## config.mk

```make
export PLATFORM = ihp-sg13g2
export DESIGN_NAME = ed25519_host_if
export DESIGN_NICKNAME = d
export VERILOG_FILES = /design/src/rtl/ed25519_pkg.sv /design/src/rtl/ed25519_host_if.sv
export SDC_FILE = /design/constraint.sdc
export NUM_CORES = 2
export LEC_CHECK = 0
export BUFFER_PORTS_ARGS = -buffer_cell sg13g2_buf_4
export CAP_MARGIN = 10
export CORE_ASPECT_RATIO = 1.1
export CORE_MARGIN = 25
export CORE_UTILIZATION = 50
export DETAILED_ROUTE_END_ITERATION = 8
export PLACE_DENSITY_LB_ADDON = 0.25
export REMOVE_ABC_BUFFERS = 1
export SLEW_MARGIN = 25
export SYNTH_ARGS = -nofsm -noshare
export SYNTH_HDL_FRONTEND = slang
export SYNTH_SLANG_ARGS = --single-unit
```

## constraint.sdc

```tcl
create_clock -name i_clk -period 26.8 [get_ports i_clk]
set_input_delay 0 -clock i_clk [delete_from_list [all_inputs] [get_ports i_clk]]
set_output_delay 0 -clock i_clk [all_outputs]
set_load 0.01 [all_outputs]
```

## src/rtl/ed25519_pkg.sv

```systemverilog
// ed25519_pkg: shared FSM state type and framing constants for the ed25519 host interface and core
package ed25519_pkg;
  localparam int COORD_W     = 255;
  localparam int BEAT_W      = 64;
  localparam int N_IN_BEATS  = 12;
  localparam int N_OUT_BEATS = 8;
  typedef enum logic [1:0] {IDLE, SEND, RECV, DONE} state_e;
endpackage

```

## src/rtl/ed25519_host_if.sv

```systemverilog
// ed25519_host_if: frames one {M,x,y} request into 12 beats for the core and collects 8 result beats
//   i_clk/i_rst                       clock, async active-high reset
//   i_req_valid/o_req_ready/i_M/i_x/i_y   request side
//   o_in_valid/o_in_data/i_in_ready   stream to core
//   i_out_valid/i_out_data/o_out_ready    stream from core
//   o_rsp_valid/i_rsp_ready/o_rx/o_ry response side; o_busy high outside IDLE
module ed25519_host_if
  import ed25519_pkg::*;
(
  input  logic               i_clk,
  input  logic               i_rst,
  input  logic               i_req_valid,
  output logic               o_req_ready,
  input  logic [COORD_W-1:0] i_M,
  input  logic [COORD_W-1:0] i_x,
  input  logic [COORD_W-1:0] i_y,
  output logic               o_in_valid,
  output logic [BEAT_W-1:0]  o_in_data,
  input  logic               i_in_ready,
  input  logic               i_out_valid,
  input  logic [BEAT_W-1:0]  i_out_data,
  output logic               o_out_ready,
  output logic               o_rsp_valid,
  input  logic               i_rsp_ready,
  output logic [COORD_W-1:0] o_rx,
  output logic [COORD_W-1:0] o_ry,
  output logic               o_busy
);
  state_e state_q, state_d;
  logic [3:0] cnt_q, cnt_d;
  logic [N_IN_BEATS-1:0][BEAT_W-1:0] frame_q, frame_d;
  logic [N_OUT_BEATS-1:0][BEAT_W-1:0] res_q, res_d;
  logic in_valid_q, in_valid_d;
  logic [BEAT_W-1:0] in_data_q, in_data_d;
  logic out_ready_q, out_ready_d;
  logic [3:0] send_idx;
  logic [2:0] recv_idx;
  logic [N_OUT_BEATS*BEAT_W-1:0] res_flat;
  logic unused_pad;
  // beat k lives in packed element (last-k), so the next send beat is one below the current
  assign send_idx = 4'(N_IN_BEATS - 2) - cnt_q;
  assign recv_idx = 3'(N_OUT_BEATS - 1) - cnt_q[2:0];
  always_ff @(posedge i_clk or posedge i_rst) begin
    if (i_rst) begin
      state_q     <= IDLE;
      cnt_q       <= '0;
      frame_q     <= '0;
      res_q       <= '0;
      in_valid_q  <= 1'b0;
      in_data_q   <= '0;
      out_ready_q <= 1'b0;
    end else begin
      state_q     <= state_d;
      cnt_q       <= cnt_d;
      frame_q     <= frame_d;
      res_q       <= res_d;
      in_valid_q  <= in_valid_d;
      in_data_q   <= in_data_d;
      out_ready_q <= out_ready_d;
    end
  end
  always_comb begin
    state_d    = state_q;
    cnt_d      = cnt_q;
    frame_d    = frame_q;
    res_d      = res_q;
    in_valid_d = in_valid_q;
    in_data_d  = in_data_q;
    case (state_q)
      IDLE: if (i_req_valid) begin
        state_d    = SEND;
        cnt_d      = '0;
        frame_d    = {1'b0, i_M, 1'b0, i_x, 1'b0, i_y};
        in_valid_d = 1'b1;
        in_data_d  = frame_d[4'(N_IN_BEATS - 1)];
      end
      SEND: if (in_valid_q && i_in_ready) begin
        if (cnt_q == 4'(N_IN_BEATS - 1)) begin
          state_d    = RECV;
          cnt_d      = '0;
          in_valid_d = 1'b0;
        end else begin
          cnt_d     = cnt_q + 4'd1;
          in_data_d = frame_q[send_idx];
        end
      end
      RECV: if (i_out_valid && out_ready_q) begin
        res_d[recv_idx] = i_out_data;
        state_d = (cnt_q == 4'(N_OUT_BEATS - 1)) ? DONE : RECV;
        cnt_d   = (cnt_q == 4'(N_OUT_BEATS - 1)) ? 4'd0 : cnt_q + 4'd1;
      end
      DONE: if (i_rsp_ready) state_d = IDLE;
      default: state_d = IDLE;
    endcase
    out_ready_d = (state_d == RECV);
  end
  assign res_flat    = res_q;
  // the top bit of each 256-bit half is framing padding and never reaches the outputs
  assign unused_pad  = res_flat[2*COORD_W+1] ^ res_flat[COORD_W];
  assign o_rx        = res_flat[2*COORD_W:COORD_W+1];
  assign o_ry        = res_flat[COORD_W-1:0];
  assign o_req_ready = (state_q == IDLE) && !i_rst;
  assign o_in_valid  = in_valid_q;
  assign o_in_data   = in_data_q;
  assign o_out_ready = out_ready_q;
  assign o_rsp_valid = (state_q == DONE);
  assign o_busy      = (state_q != IDLE);
endmodule
```

After elaboration in Yosys (flattened, before gate mapping)
Index checks and enable logic that the tools add are counted. Widths: inputs -> output; s select.

$add $sub $neg: 3. Magnitude comparators: 3. Equality and inequality tests: 11. Mux-type cells: 25. Reduce and logical (&&, ||, !) cells: 14.

Operators with widths (number): $bwmux 512 (1); $mux 64 (5); $bmux 64 s4 (1); $demux 64 s3 (1); $mux 4 (5); $pmux 4 s3 (1); $reduce_and 4->1 (3); $mux 2 (5); $ne 2x2->1 const B (5); $pmux 2 s4 (1); $eq 2x2->1 const B (3); $lt 4x5->1 const B (1); $add 4x1->4 const B (1); $eq 4x3->1 const B (1); $eq 4x4->1 const B (1); $logic_and 1x1->1 (4); $lt 3x4->1 const B (1); $mux 1 (4); $reduce_and 2->1 (2); $reduce_bool 2->1 (2); $sub 4x4->4 const A (1); $ge 3x1->1 const B (1); $reduce_bool 3->1 (1); $sub 3x3->3 const A (1); other kinds (4) (4).

Register bits: 1349. Output and inout port bits: 579. Word-level logic and storage cells: 81.

Depth between registers and ports, before layout
Word-level depth: 6. Mapped depth: 10.

Least setup slack after synthesis
OpenSTA, ideal clock, no wires.

Kind: reg-to-reg. From: register state_q[1]. To: register res_q (netlist bit o_ry[100]). Library setup time: 0.122 ns. Arrival: 1.099 ns. Data required time: 26.678 ns. Setup slack: 25.579 ns. Stages on the path, launching flop included: 10. Buffers on the path: 5. Cell sequence: dfrbpq_1 > buf_8 > nand3_1 > buf_2 > or3_1 > buf_2 > nor3_2 > buf_8 > buf_16 > mux2_1.

Cells in the longest elaborated chain, start to end: 2.

Ends and longest elaborated chain: start: declaration (line ed25519_host_if.sv:29) `state_e state_q, state_d;`; start signal: assignment (line ed25519_host_if.sv:53) `state_q <= state_d;`; $eq 2x2->1 (line ed25519_host_if.sv:69) `case (state_q)`; $reduce_and 2->1 (no line); end signal: assignment (line ed25519_host_if.sv:56) `res_q <= res_d;`; end: declaration (line ed25519_host_if.sv:32) `logic [N_OUT_BEATS-1:0][BEAT_W-1:0] res_q, res_d;`.

Every way passes these cells. A chain may end at the register's enable or synchronous reset.

Worst setup path in the final report
From: register state_q[1]. To: register frame_q[110] in the netlist's numbering.

Cells in the longest elaborated chain, start to end: 2.

Ends and longest elaborated chain: $logic_not 2->1 (line ed25519_host_if.sv:69); $reduce_and 2->1 (no line); end signal: assignment (line ed25519_host_if.sv:55) `frame_q <= frame_d;`; end: declaration (line ed25519_host_if.sv:31) `logic [N_IN_BEATS-1:0][BEAT_W-1:0] frame_q, frame_d;`.

Every way passes these cells.

==> reports/results.ini <==
[run_status]
status = finished with violations
violations = fanout limit

[routing]
wl_metal4_um = 10420
wl_metal3_um = 164600
drtPass1Iterations = 5
vias = 42210
post-route-drc-count = 0
wl_per_cell_um = 52.49
antenna_left = 0
dr.first_iter.drc_count = 2768
wl_metal2_um = 151500
via_per_inst = 6.758
wl_um = 327900

[clocking]
htree_levels = 5
cts_resized = 0
clk_latency_ns = 0.44
cts_root_buf = buf_16
cts.sinks = 1347
clk_pin_slew_worst_paths_ns = 0.03
cts_tree = done
cts_buffers = 218
cts.path.max_buffers = 4

[floorplanning]
tap_cells = 0
die_area_um2 = 259500
core_um2 = 209900
die_h_um = 531.8
die_x_um = 488.0
ioPinCount = 1414
num_rows = 127
start_util_pct = 50.27

[pwr]
power.leakage_nw = 5567
internal_power_mw = 5.810
power_frac_clock_pct = 25.3
power_frac_seq_pct = 52.3
power.density_nw_per_um2 = 49.71
switching_share_pct = 21.60
netSwitchingPower_mw = 1.602
ir_drop_mv = 0.9482
power_frac_comb_pct = 22.4

[place]
dp.cells = 5179
globalplace.congestion = 0.6590
dp_hpwl_um = 237700
portBuffers = 1413
preCtsSetupSlack_ns = 23.51

[critical_path]
cp.arrival_ns = 3.65
crit_path_max_incr_delay_ns = 0.26
cp_cell_sequence = nand2b_1 -> nor2_2 -> buf_1 -> buf_1 -> buf_1 -> buf_1 -> buf_1 -> buf_1 -> buf_1 -> buf_1 -> buf_1 -> buf_1 -> mux2_1
cp.required_ns = 27.11
slowest_stage = buf_1
start_kind = flop
worstSetupEndpointType = flop
r2r.worst_path.cells = 13
critPathKind = flop to flop
worst_path_dominant_cell_family = buffers and inverters
critPathMaxFanout = 8
cp.depth = 13
cp_common_cell = buf_1
critPathBufInv = 10

[timing]
fin_crit_sh_pct = 12.47
whs_ns = 0.1292
fin_crit_ns = 3.341
finalWorstSetupSlack_ns = 23.46
grt_setup_unrepaired = false
max_clock_freq_mhz = 299.3
finalClockSkew_ns = 0.01868
finalHoldViolations = 0
drv_fanout = 1
tns_ns = 0
worst_pin_slew_ns = 0.7108
maxSlewHeadroom_pct = 71.65
report.final.slew_viol_count = 0
finalSetupViolations = 0

[synth]
synthCells = 3536
synthSimpleGateAreaFrac_pct = 3.179
synthDistinctLibCells = 36
yosys_register_bits = 1347
synth-seq-area-share_pct = 62.53
yosys_most_used_dff = dfrbpq_1
yosys_warnings = 1
synth_compound_area_share_pct = 0.8940
synth.area.mux_share_pct = 28.78
synth_comb_area_leader = multiplexers
syn_area_per_cell_um2 = 29.84
synth_xor_area_share_pct = 0.04127
synth_area_um2 = 105500

[layout]
multiInputGateArea_um2 = 34710
area_delta_synth_final_pct = 41.41
nFillCells = 7332
drive_above_1_share_pct = 27.61
nets = 7072
seq_area_um2 = 65990
final_cells = 6246

[grt]
grt_pass1_wl_um = 446200
grt_max_degree = 17
grt_pass1_vias = 45411
grt_overflow = 0
antenna_found_initial = 3
grt_util_all_layers_pct = 15.82

[min_path]
hold_path.class = input port to flop
hold_depth = 3

[job]
cap_viol_max_count = 0

==> cell usage after synthesis, types with 2 or more instances <==
master,count,area share [%]
xnor2_1,2,0.028
buf_16,5,0.21
inv_1,7,0.036
and2_1,3,0.026
nand2b_1,6,0.052
a21oi_2,11,0.15
mux2_1,1279,22
mux4_1,188,6.8
or3_1,3,0.036
o21ai_1,15,0.13
buf_8,108,2.4
nor2_2,5,0.052
a21oi_1,57,0.49
nor2b_1,3,0.026
a22oi_1,3,0.031
a21o_1,2,0.024
nand2_1,13,0.089
nand3_1,4,0.034
buf_4,66,0.91
nor3_1,66,0.57
nor3_2,5,0.077
nor2_1,131,0.90
dfrbpq_1,1347,63
buf_2,44,0.38
a221oi_1,5,0.069
nor4_2,60,1.2
buf_1,89,0.61
==> what timing repair did <==
item                      4_1_cts  5_1_grt
hold buffers                  838        0
setup buffers                   0        0
hold endpoints to repair     1285        0
==> state kept, by name, summed over array words and instances (netlist names) <==
register and flops:
frame_q 765, o_rx 255, o_ry 255, o_in_data 64, cnt_q 4, state_q 2, o_in_valid 1, o_out_ready 1
==> layout by cell type (no fill, tap or decap), types with 3 or more instances in the layout <==
| master | Yosys | final |
|---|---|---|
| a221oi_1 | 5 | 5 |
| nor3_1 | 66 | 66 |
| a22oi_1 | 3 | 3 |
| nand3_1 | 4 | 4 |
| a21oi_2 | 11 | 11 |
| inv_1 | 7 | 7 |
| nand2_1 | 13 | 13 |
| mux4_1 | 188 | 188 |
| and2_1 | 3 | 3 |
| a21oi_1 | 57 | 57 |
| buf_16 | 5 | 228 |
| o21ai_1 | 15 | 15 |
| nor3_2 | 5 | 5 |
| nor4_2 | 60 | 60 |
| mux2_1 | 1279 | 1279 |
| dfrbpq_1 | 1347 | 1347 |
| buf_4 | 66 | 1413 |
| nor2b_1 | 3 | 3 |
| nor2_1 | 131 | 131 |
| or3_1 | 3 | 3 |
| nand2b_1 | 6 | 6 |
| nor2_2 | 5 | 5 |
| dlygate4sd3_1 | 0 | 838 |
| buf_1 | 89 | 542 |
==> final timing paths <==
path                               start             to  slack, ns
min in group asynchronous          i_rst      o_ry[114]       0.31
min                             i_y[109]   frame_q[109]       0.13
max reg2reg                   state_q[1]   frame_q[110]      23.46
min reg2reg                o_in_data[63]  o_in_data[63]       0.30
max in group asynchronous          i_rst    frame_q[70]      23.85
max                           state_q[1]   frame_q[110]      23.46
==> worst min-delay path: cells and delay by family <==
kind | cells | cell delay (ns)
buffers and inverters | 2 | 0.44
multiplexers | 1 | 0.10
==> metrics by stage <==
step / instance area (um2) / total power [mW] / utilization [%]
global route: 149200 / 7.607 / 71.08
finish: 149200 / 7.417 / 71.08
detailed placement: 125200 / 5.375 / 59.64
floorplan: 100700 / 6.352 / -
global placement: 125200 / 5.347 / 59.64
CTS: 149200 / 7.300 / 71.08
==> cell families (layout without fill, tap and decap cells) <==
| family | Yosys count | count (layout) |
|---|---|---|
| XOR/XNOR | 3 | 3 |
| AO/OA/AOI/OAI | 93 | 93 |
| multiplexers | 1467 | 1467 |
| other | 0 | 1 |
| AND/OR/NAND/NOR | 306 | 306 |
| flip-flops | 1347 | 1347 |
| buffers and inverters | 320 | 3029 |
==> per-layer routing <==
metal	part of all wire [%]	global-route usage, %	vias to the layer above
Metal1	-	-	19615
Metal2	46	34.41	21371
Metal3	50	28.35	1180
Metal4	3.2	0.8225	44
Metal5	0.39	0.2130	-
==> layout make-up <==
| type | instances | area share (%) |
|---|---|---|
| Multi-Input combinational cell | 1869 | 23.26 |
| Inverter | 8 | 0.03040 |
| Clock buffer | 228 | 6.931 |
| Antenna cell | 1 | 0.003648 |
| Timing Repair Buffer | 2793 | 25.55 |
| Sequential cell | 1347 | 44.22 |
==> power groups by stage <==
stage / combinational [mW] / clock [mW] / sequential (mW)
6_report: 1.66 / 1.88 / 3.88
5_1_grt: 1.76 / 1.94 / 3.91
4_1_cts: 1.61 / 1.85 / 3.84
3_5_place_dp: 1.52 / 0 / 3.85
3_3_place_gp: 1.50 / 0 / 3.85
2_1_floorplan: 2.27 / 0 / 4.09
Note: power is estimated with default switching activity, not from simulation.
